[src/rtl/hit_arbiter_if.sv]
`default_nettype none
// ============================================================================
//  Module      : hit_arbiter_if
//  Description : Bundle of the request/ack and map hit signals around the
//                wall-hit arbiter.
//                  i_top_state  game top state (2'b01 = play)
//                  i_req_valid  per-requester request, held until acked
//                  i_req_x/y    6-bit cell column/row per requester, packed
//                  o_req_ack    per-requester ack pulse
//                  o_hit_x/y    registered hit cell to the map
//                  o_hit_valid  registered hit strobe to the map
//                  o_hit_count  saturating hit count since play entry
//                Modport master: requester / game side.
//                Modport slave : the arbiter.
//  Revision    : 1.0  initial release
// ============================================================================
interface hit_arbiter_if #(
    parameter int NUM_REQ = 4,
    parameter int CNT_W   = 16
);
    logic [1:0]           i_top_state;
    logic [NUM_REQ-1:0]   i_req_valid;
    logic [6*NUM_REQ-1:0] i_req_x;
    logic [6*NUM_REQ-1:0] i_req_y;
    logic [NUM_REQ-1:0]   o_req_ack;
    logic [5:0]           o_hit_x;
    logic [5:0]           o_hit_y;
    logic                 o_hit_valid;
    logic [CNT_W-1:0]     o_hit_count;

    modport master (
        output i_top_state, i_req_valid, i_req_x, i_req_y,
        input  o_req_ack, o_hit_x, o_hit_y, o_hit_valid, o_hit_count
    );

    modport slave (
        input  i_top_state, i_req_valid, i_req_x, i_req_y,
        output o_req_ack, o_hit_x, o_hit_y, o_hit_valid, o_hit_count
    );
endinterface
`default_nettype wire

[src/rtl/hit_arbiter.sv]
`default_nettype none
// ============================================================================
//  Module      : hit_arbiter
//  Description : Serialises wall-hit requests from NUM_REQ projectile/player
//                engines onto the single map hit port. One round-robin grant
//                per cycle while playing; every pending request is drained
//                (acked without a hit) while not playing. Keeps a saturating
//                count of issued hits that clears outside play.
//  Ports       : clk    system clock
//                rst_n  asynchronous active-low reset
//                bus    hit_arbiter_if.slave (requests in, acks/hits out)
//  Options     : `define HIT_BOUNDS_CHECK_EN to ack-and-drop, while playing,
//                any request whose row is above 43.
//  Revision    : 1.0  initial release
// ============================================================================
module hit_arbiter #(
    parameter int NUM_REQ = 4,
    parameter int CNT_W   = 16
) (
    input  wire           clk,
    input  wire           rst_n,
    hit_arbiter_if.slave  bus
);

    localparam int               PTR_W       = (NUM_REQ > 1) ? $clog2(NUM_REQ) : 1;
    localparam logic [PTR_W-1:0] c_last_idx  = PTR_W'(NUM_REQ - 1);
    localparam logic [CNT_W-1:0] c_cnt_max   = {CNT_W{1'b1}};

    typedef enum logic [0:0] {
        ST_IDLE = 1'b0,
        ST_PLAY = 1'b1
    } state_t;

    state_t             r_state;
    state_t             w_state_next;
    logic [PTR_W-1:0]   r_rr_ptr;
    logic [5:0]         r_hit_x;
    logic [5:0]         r_hit_y;
    logic               r_hit_valid;
    logic [CNT_W-1:0]   r_hit_count;

    logic [NUM_REQ-1:0] w_elig;
    logic [NUM_REQ-1:0] w_drop;
    logic [NUM_REQ-1:0] w_grant;
    logic [NUM_REQ-1:0] w_ack;
    logic               w_found;
    logic [PTR_W-1:0]   w_win;
    logic [PTR_W-1:0]   w_sel;
    int                 w_idx;
    logic               w_issue;
    logic [5:0]         w_win_x;
    logic [5:0]         w_win_y;

    // ------------------------------------------------------------------------
    // Eligibility: optionally strip out-of-map rows from arbitration; those
    // are acked alongside the winner so their engines do not stall.
    // ------------------------------------------------------------------------
`ifdef HIT_BOUNDS_CHECK_EN
    generate
        for (genvar k = 0; k < NUM_REQ; k++) begin : g_bounds
            assign w_drop[k] = bus.i_req_valid[k] && (bus.i_req_y[6*k +: 6] > 6'd43);
        end
    endgenerate
`else
    assign w_drop = '0;
`endif
    assign w_elig = bus.i_req_valid & ~w_drop;

    // ------------------------------------------------------------------------
    // Round-robin search starting at r_rr_ptr, wrapping modulo NUM_REQ
    // (NUM_REQ need not be a power of two, so the wrap is explicit).
    // ------------------------------------------------------------------------
    always_comb begin
        w_found = 1'b0;
        w_win   = '0;
        w_grant = '0;
        w_idx   = 0;
        w_sel   = '0;
        for (int i = 0; i < NUM_REQ; i++) begin
            w_idx = int'(r_rr_ptr) + i;
            if (w_idx >= NUM_REQ) begin
                w_idx = w_idx - NUM_REQ;
            end
            w_sel = PTR_W'(w_idx);
            if (!w_found && w_elig[w_sel]) begin
                w_found        = 1'b1;
                w_win          = w_sel;
                w_grant[w_sel] = 1'b1;
            end
        end
    end

    assign w_win_x = bus.i_req_x[6*int'(w_win) +: 6];
    assign w_win_y = bus.i_req_y[6*int'(w_win) +: 6];
    assign w_issue = (r_state == ST_PLAY) && w_found;

    // ------------------------------------------------------------------------
    // FSM: state register and next-state / ack decode.
    // ------------------------------------------------------------------------
    always_ff @(posedge clk or negedge rst_n) begin
        if (!rst_n) begin
            r_state <= ST_IDLE;
        end else begin
            r_state <= w_state_next;
        end
    end

    always_comb begin
        w_state_next = ST_IDLE;
        w_ack        = '0;
        if (bus.i_top_state == 2'b01) begin
            w_state_next = ST_PLAY;
        end
        case (r_state)
            ST_PLAY: w_ack = w_grant | w_drop;
            default: w_ack = bus.i_req_valid;   // drain everything
        endcase
    end

    // Acks are combinational; hold them low while in reset so a requester
    // never sees an ack for a request the arbiter is not tracking.
    assign bus.o_req_ack = rst_n ? w_ack : '0;

    // ------------------------------------------------------------------------
    // Pointer, registered hit port and saturating counter.
    // ------------------------------------------------------------------------
    always_ff @(posedge clk or negedge rst_n) begin
        if (!rst_n) begin
            r_rr_ptr    <= '0;
            r_hit_x     <= '0;
            r_hit_y     <= '0;
            r_hit_valid <= 1'b0;
            r_hit_count <= '0;
        end else begin
            r_hit_valid <= w_issue;
            if (w_issue) begin
                r_hit_x <= w_win_x;
                r_hit_y <= w_win_y;
            end

            if (r_state != ST_PLAY) begin
                r_rr_ptr <= '0;
            end else if (w_found) begin
                r_rr_ptr <= (w_win == c_last_idx) ? '0 : w_win + 1'b1;
            end

            // Clearing outside play wins over a late hit from the last
            // play cycle, so the count always restarts at 0 on play entry.
            if (r_state != ST_PLAY) begin
                r_hit_count <= '0;
            end else if (r_hit_valid && (r_hit_count != c_cnt_max)) begin
                r_hit_count <= r_hit_count + 1'b1;
            end
        end
    end

    assign bus.o_hit_x     = r_hit_x;
    assign bus.o_hit_y     = r_hit_y;
    assign bus.o_hit_valid = r_hit_valid;
    assign bus.o_hit_count = r_hit_count;

endmodule
`default_nettype wire

[src/flat_wrapper.sv]
// flat-port wrapper written by rule: the top's interface ports become plain ports
module hit_arbiter_flat 
#(
    parameter int NUM_REQ = 4,
    parameter int CNT_W   = 16
)
  (clk, rst_n, bus_i_top_state, bus_i_req_valid, bus_i_req_x, bus_i_req_y, bus_o_req_ack, bus_o_hit_x, bus_o_hit_y, bus_o_hit_valid, bus_o_hit_count);
  hit_arbiter_if #(.NUM_REQ(NUM_REQ), .CNT_W(CNT_W)) bus_i ();
  input  wire clk;
  input  wire rst_n;
  input wire logic [$bits(bus_i.i_top_state)-1:0] bus_i_top_state;
  input wire logic [$bits(bus_i.i_req_valid)-1:0] bus_i_req_valid;
  input wire logic [$bits(bus_i.i_req_x)-1:0] bus_i_req_x;
  input wire logic [$bits(bus_i.i_req_y)-1:0] bus_i_req_y;
  output wire logic [$bits(bus_i.o_req_ack)-1:0] bus_o_req_ack;
  output wire logic [$bits(bus_i.o_hit_x)-1:0] bus_o_hit_x;
  output wire logic [$bits(bus_i.o_hit_y)-1:0] bus_o_hit_y;
  output wire logic [$bits(bus_i.o_hit_valid)-1:0] bus_o_hit_valid;
  output wire logic [$bits(bus_i.o_hit_count)-1:0] bus_o_hit_count;
  assign bus_i.i_top_state = bus_i_top_state;
  assign bus_i.i_req_valid = bus_i_req_valid;
  assign bus_i.i_req_x = bus_i_req_x;
  assign bus_i.i_req_y = bus_i_req_y;
  assign bus_o_req_ack = bus_i.o_req_ack;
  assign bus_o_hit_x = bus_i.o_hit_x;
  assign bus_o_hit_y = bus_i.o_hit_y;
  assign bus_o_hit_valid = bus_i.o_hit_valid;
  assign bus_o_hit_count = bus_i.o_hit_count;
  hit_arbiter #(.NUM_REQ(NUM_REQ), .CNT_W(CNT_W)) u_core (.clk(clk), .rst_n(rst_n), .bus(bus_i));
endmodule
[config.mk]
export PLATFORM = asap7
export DESIGN_NAME = hit_arbiter_flat
export DESIGN_NICKNAME = d
export VERILOG_FILES = /design/src/rtl/hit_arbiter_if.sv /design/src/rtl/hit_arbiter.sv /design/src/flat_wrapper.sv
export SDC_FILE = /design/constraint.sdc
export NUM_CORES = 1
export LEC_CHECK = 0
export BUFFER_PORTS_ARGS = -buffer_cell BUFx2_ASAP7_75t_R
export CAP_MARGIN = 10
export CORE_MARGIN = 2
export CORE_UTILIZATION = 35
export CORNER = BC
export DETAILED_ROUTE_END_ITERATION = 6
export GPL_TIMING_DRIVEN = 0
export PLACE_DENSITY_LB_ADDON = 0.25
export SLEW_MARGIN = 20
export SYNTH_ARGS = -nofsm -noshare
export SYNTH_HDL_FRONTEND = slang
export SYNTH_SLANG_ARGS = --single-unit
[constraint.sdc]
# times in ps, capacitances in fF
create_clock -name clk -period 353 [get_ports clk]
set_input_delay 52.95 -clock clk [delete_from_list [all_inputs] [get_ports clk]]
set_output_delay 52.95 -clock clk [all_outputs]
set_load 2 [all_outputs]
==> implementation parameters, run 1 <==
Parameter                              Value

Final layout
  Area grow syn2layout ... 28.8%
  Leading cell type in the layout, fill and taps excluded ... BUFx2
  Ratio of cells with drive above 1 in the final layout ... 0.454
  Filler cells ... between 500 and 600
  Commonest non-fill, non-tap cells in the layout ... BUFx2 (97), INVx1 (71), DFFASRHQNx1 (32), TIEHIx1 (32), OA211x2 (19)
  Net total in the final layout ... 458
  Total inserted antenna cells ... 0
  Register area ... between 10 and 15 um2
  Multi-input logic area ... ~19 um2

Timing
  Maximum operating frequency ... approximately 3700 MHz
  Number of setup violations in the final report ... 0
  Final Max Slew Viols ... 0
  Final period utilization ... 0.756
  Final hold viol count ... 0
  Total Neg Setup Slack ... 0 ps
  Smallest setup slack after layout ... approximately 86 ps
  Worst Tran Pin Value ... around 120 ps
  Largest clock skew in the final design ... approximately 3.3 ps
  Unrepaired setup endpoints after global routing ... no
  Min cycle time layout ... 267 ps
  Remaining max-slew budget at the tightest pin ... 0.625

Power
  Part of the total power dissipated in sequential elements ... 0.363
  Combinational cell fraction of total power ... 0.357
  Static power due to leakage ... around 23 nW
  Sw Pwr ... 0.000122 W
  PD cells ... 7140 nW/um2
  Internal power component ... between 0.0002 and 0.00025 W
  Portion of total power attributed to the clock network ... 0.280
  Net switching share of the total power ... 0.367
  Max VDD drop ... approximately 2.8 mV

Detailed routing
  First DRT Iteration DRCs ... 66
  Final WL ... between 900 and 1000 um
  Total via count after detailed routing ... 2959
  Routed length per placed instance ... roughly 1.9 um
  Number of nets with antenna violations after routing ... 0
  Sum of M4 wire segment lengths after detailed routing ... 74 um
  Residual DRC count ... 0
  M2 wire length ... 336 um
  Number of search-and-repair iterations in the first detailed-routing pass ... 4
  Vias per Instance ... 6.20
  M3 wire len ... roughly 380 um

Worst setup path
  Critical-path cell list ... BUFx2, INVx1, AND5x1, OR3x1, OA211x2, BUFx2
  Critical Setup Path Class ... reg -> out
  Highest fanout seen on the critical path ... 7
  Most prevalent standard cell on the critical path ... BUFx2
  Slowest cell on the critical path ... DFFASRHQNx1
  Required time of the critical path ... 300 ps
  CP arrival ... between 200 and 250 ps
  Delay of the slowest cell on the worst path ... a little over 40 ps
  Category of the worst setup path capture point ... primary output
  Setup crit start kind ... register

Place
  Count of buffers from port buffering ... 85
  DP Wirelength ... 728 um
  Placer congestion estimate ... roughly 0.53
  Setup slack at placement ... 117 ps

Synth
  Syn Area/Cell ... around 0.13 um2
  Sequential fraction of the synthesis area ... 0.334
  Number of flip-flops and latches in the synthesized netlist ... 32
  Flip-flop cell with the highest count after synthesis ... DFFASRHQNx1
  Netlist area before placement ... about 36 um2
  Yosys warnings ... 1
  Distinct cells, synth ... 36
  Fraction of registers with async set or reset after synthesis ... 1.00
  Gate count of the mapped netlist ... roughly 280

Clock network
  Post-CTS setup buffer count ... 0
  Number of buffers on the longest clock path ... 2
  Number of buffers inserted during clock tree synthesis ... 5
  Number of hold-repair buffers added at the cts stage ... 0
  Insertion delay to the later sink of the worst-skew pair ... 39 ps
  Clock tree sinks ... 32
  TritonCTS clock tree ... done
  CTS HTree Levels ... 2
  Post-CTS clock slew at the launch and capture registers of the worst setup and hold paths ... between 20 and 25 ps
  Cells resized by post-CTS repair ... 0
  Buffer cell driving the clock tree root ... BUFx2

Job
  Max-cap viol count ... 0

Hold path
  Hold/Removal Path Class ... in -> reg

Die
  Top-level port count ... a little under 90
  Initial Util ... 0.360
  Die span in x ... between 10 and 15 um
  Die Area ... 201 um2
  Std cell rows ... 37
  Die height ... 14.2 um
  Core area ... about 100 um2

GRT
  Maximum number of pins on one net before global-route repair ... 37
  Overall global routing resource usage ... 0.0545
  Via count of the first global-routing pass ... approximately 2800
  First-pass GRT wire length ... between 1000 and 1500 um
  Remaining global-route overflow ... 0

Status
  Result of the run ... finished clean
power by group through the flow:
stage          clock network (W)  logic [W]  registers (W)
5_1_grt                 0.000100   0.000127       0.000122
3_5_place_dp                   0   0.000120       0.000124
2_1_floorplan                  0  0.0000802       0.000123
4_1_cts                0.0000957   0.000120       0.000121
3_3_place_gp                   0   0.000120       0.000124
6_report               0.0000936   0.000119       0.000121
worst max-delay path: cells and delay by family, from the launching register on:
| kind | cells | cell delay [ps] |
|---|---|---|
| buf+inv | 3 | 61 |
| simple gates | 2 | 44 |
| flops | 1 | 41 |
| compound gates | 1 | 27 |
flip-flops by register name (all words and copies together), names as in the netlist:
name / cells
u_core.bus.o_hit_valid: 1
u_core.r_state: 1
u_core.bus.o_hit_x: 6
u_core.bus.o_hit_count: 16
u_core.bus.o_hit_y: 6
u_core.r_rr_ptr: 2
per-stage QoR:
step	instances	util	area, um2	total power, W	hold slack [ps]
after floorplan	310	-	37.6	0.000203	36.0
after global placement	469	0.456	46.0	0.000244	42.2
after detailed placement	469	0.456	46.0	0.000245	43.5
after CTS	477	0.463	46.7	0.000337	22.2
after global routing	477	0.463	46.7	0.000349	19.8
final	477	0.463	46.7	0.000334	23.3
cell usage after synthesis, drive strengths merged, types with 5 or more instances:
master / number / area share
OA21: 18 / 0.051
NAND2: 19 / 0.047
OR4: 7 / 0.020
AOI21: 5 / 0.016
AOI221: 12 / 0.067
OA211: 19 / 0.061
BUF: 16 / 0.047
AND3: 9 / 0.022
DFFASRHQN: 32 / 0.33
AND4: 5 / 0.014
NOR2: 5 / 0.012
XNOR2: 5 / 0.022
INV: 75 / 0.093
AO211: 12 / 0.077
AND2: 10 / 0.024
OR3: 8 / 0.019
logic make-up (layout without fill, tap and decap cells):
kind of cell / after synthesis / in the layout / synth area share
AND/OR/NAND/NOR: 71 / 71 / 0.183
other: 1 / 32 / 0.00121
XOR/XNOR: 5 / 5 / 0.0221
flip-flops: 32 / 32 / 0.334
buffers and inverters: 91 / 184 / 0.141
AO/OA/AOI/OAI: 79 / 79 / 0.319
final timing paths:
| check | slack, ps | cells past startpoint | end | from |
|---|---|---|---|---|
| worst max-delay path | 86 | 6 | bus_o_req_ack[0] | u_core.r_rr_ptr[0] |
| worst min register to register | 44 | 1 | u_core.bus.o_hit_count[11] | u_core.bus.o_hit_count[11] |
| max in group asynchronous | 297 | 1 | u_core.r_state | rst_n |
| worst min-delay path | 23 | 2 | u_core.r_state | bus_i_top_state[0] |
| worst max register to register | 139 | 7 | u_core.bus.o_hit_y[0] | u_core.r_rr_ptr[1] |
| min in group asynchronous | 30 | 1 | u_core.bus.o_hit_y[4] | rst_n |
layout make-up:
class,count,share of cell area
clock inverters,1,0.00156
well taps,74,0.0462
plain buffers,16,0.0368
inverters,75,0.0724
clock buffers,7,0.0143
flip-flops and latches,32,0.260
repair buffers,85,0.133
tie cells,32,0.0299
multi-input cells,155,0.407
routing by layer:
metal | vias to the layer above | track usage | share of wire
M1 | 1155 | - | -
M2 | 1543 | 0.117 | 0.37
M3 | 178 | 0.0949 | 0.42
M4 | 83 | 0.0193 | 0.081
M5 | 0 | 0.0392 | 0.13
M6 | 0 | 0 | 0
M7 | - | 0 | 0
(Power assumes the default switching activity.)
==> run 2, diff against run 1 <==
==> constraint.sdc (replaced) <==
# times in ps, capacitances in fF
create_clock -name clk -period 220 [get_ports clk]
set_input_delay 33 -clock clk [delete_from_list [all_inputs] [get_ports clk]]
set_output_delay 33 -clock clk [all_outputs]
set_load 2 [all_outputs]
==> run 2 against run 1 <==
Net effect:
- the flow now finishes with violations (negative setup slack)
- sequential share of layout area shrank 0.59 points
- final cell count grew 1.7%
- sequential power grew 60%
- register-to-register slack lost 130 ps
- critical path depth is the same
- routed wire length grew 0.99%
- cell area grew 2.3%
- clock-buffer cell count is the same
- critical endpoint unchanged
- largest cell class unchanged
- largest power group is now combinational logic
==> implementation parameters, run 2 (synthesis gave the netlist of run 1 again) <==
Parameter                              Value

GRT
  Maximum number of pins on one net before global-route repair ... 37
  First-pass GRT wire length ... 1400 um
  Via count of the first global-routing pass ... about 2800
  Remaining global-route overflow ... 0
  Overall global routing resource usage ... 0.0548

Detailed routing
  Number of search-and-repair iterations in the first detailed-routing pass ... 4
  First DRT Iteration DRCs ... 67
  Number of nets with antenna violations after routing ... 0
  Total via count after detailed routing ... approximately 3000
  Routed length per placed instance ... ~1.9 um
  Vias per Instance ... just over 6
  Residual DRC count ... 0
  Final WL ... roughly 920 um

Status
  Result of the run ... finished, violations left
  Failing checks ... negative setup slack

Power
  Total power consumption of the routed design ... around 0.00055 W
  Max VDD drop ... approximately 4.2 mV
  Static power due to leakage ... approximately 24 nW
  PD cells ... approximately 11000 nW/um2

Worst setup path
  Required time of the critical path ... 187 ps
  Most prevalent standard cell on the critical path ... OR3x1
  Critical Setup Path Class ... reg -> out
  Kind of cell with the highest combined delay on the critical path ... simple AND/OR/NAND/NOR gates
  Worst path buffer plus inverter count ... 2
  Category of the worst setup path capture point ... primary output
  Highest fanout seen on the critical path ... 4
  CP arrival ... 198 ps
  Critical-path cell list ... BUFx6f, AND3x1, OR3x1, OR3x1, OA211x2, BUFx3
  Number of stages on the worst setup path ... 6
  Count of cells along the worst register-to-register path ... 8
  Delay of the slowest cell on the worst path ... 45 ps
  Slack of the worst reg-to-reg path ... 5 ps
  Setup crit start kind ... register
  Slowest cell on the critical path ... DFFASRHQNx1

Place
  Count of buffers from port buffering ... 85
  Placer congestion estimate ... around 0.53
  DP Wirelength ... approximately 730 um

Timing
  Largest clock skew in the final design ... 3.38 ps
  Unrepaired setup endpoints after global routing ... yes
  Total Neg Setup Slack ... -27.0 ps
  Final Max Slew Viols ... 0
  Number of setup violations in the final report ... 3
  Final hold viol count ... 0
  Maximum operating frequency ... ~4300 MHz
  Worst Tran Pin Value ... 120 ps
  Remaining max-slew budget at the tightest pin ... 0.625
  Final period utilization ... 1.05
  Min cycle time layout ... roughly 230 ps
  Smallest setup slack after layout ... -11.1 ps

Clock network
  Insertion delay to the later sink of the worst-skew pair ... 39 ps
  Number of buffers inserted during clock tree synthesis ... 5
  Post-CTS clock slew at the launch and capture registers of the worst setup and hold paths ... between 20 and 25 ps
  CTS HTree Levels ... 2
  Buffer cell driving the clock tree root ... BUFx2
  TritonCTS clock tree ... done
  Number of buffers on the longest clock path ... 2
  Clock tree sinks ... 32

Die
  Initial Util ... 0.360
  Top-level port count ... slightly below 90
  Std cell rows ... 37
  Core area ... 101 um2
  Die span in x ... between 10 and 15 um
  Die height ... 14.2 um
  Die Area ... between 200 and 250 um2

Final layout
  Total inserted antenna cells ... 0
  Leading cell type in the layout, fill and taps excluded ... BUFx2
  Ratio of cells with drive above 1 in the final layout ... 0.467
  Commonest non-fill, non-tap cells in the layout ... BUFx2 (92), INVx1 (70), DFFASRHQNx1 (32), TIEHIx1 (32), OA211x2 (19)
  Area grow syn2layout ... 31.8%
  Max FFs per register ... 16
  Net total in the final layout ... approximately 470
  Post-layout utilization of the core ... 0.474

Hold path
  Worst hold stages ... 3
  Hold/Removal Path Class ... in -> reg

Job
  Max-cap viol count ... 0
-- run 2: cell count changes in the layout (fill, tap and decap cells not counted), sizes merged --
cell | before | now
BUF | 108 | 116
-- run 2: worst paths after layout --
check / from / to
max in group asynchronous: rst_n / u_core.r_state
hold reg to reg: u_core.bus.o_hit_count[11] / u_core.bus.o_hit_count[11]
setup / recovery: u_core.r_rr_ptr[1] / bus_o_req_ack[0]
setup reg to reg: u_core.r_rr_ptr[1] / u_core.bus.o_hit_y[4]
hold / removal: bus_i_top_state[1] / u_core.r_state
min in group asynchronous: rst_n / u_core.bus.o_hit_y[4]
-- run 2: layer usage --
layer / global-route usage / up-vias / wire (um)
M1: - / 1171 / -
M2: 0.116 / 1572 / 335
M3: 0.0968 / 185 / 388
M4: 0.0193 / 81 / 75
M5: 0.0392 / 0 / 123
M6: 0 / 0 / 0
M7: 0 / - / 0
-- run 2: repair_timing --
item,in CTS,in global routing
hold buffers,0,1
resized for setup,9,7
setup buffers,6,1
setup endpoints to repair,4,17
pin swaps,3,6
hold endpoints to repair,0,1
-- run 2: tightest hold or removal path: cells and delay by family --
kind          cells  cell delay (ps)
buf+inv           2               14
simple gates      1               12
-- run 2: per-stage QoR --
stage	hold slack [ps]	setup WS [ps]	cells	area, um2
global route	2.47	-18.6	485	47.8
CTS	2.23	-13.4	483	47.5
detailed placement	43.5	8.28	469	46.0
global placement	42.2	7.58	469	46.0
floorplan	16.1	22.0	310	37.6
finish	5.44	-11.1	485	47.8
-- run 2: cell type report --
class                   count  area (um2)
inverters                  75        3.43
fillers                   549        53.1
repair buffers             93        7.06
well taps                  74        2.16
multi-input cells         155        19.0
plain buffers              16        1.90
clock inverters             1      0.0729
tie cells                  32        1.40
clock buffers               7       0.671
flip-flops and latches     32        12.1
-- run 2: report_power, final --
| part | leakage (nW) | internal, W | switching (W) |
|---|---|---|---|
| Combinational | 20.0 | 0.0000989 | 0.000103 |
| Clock | 0.538 | 0.0000693 | 0.0000809 |
| Sequential | 3.49 | 0.000179 | 0.0000150 |
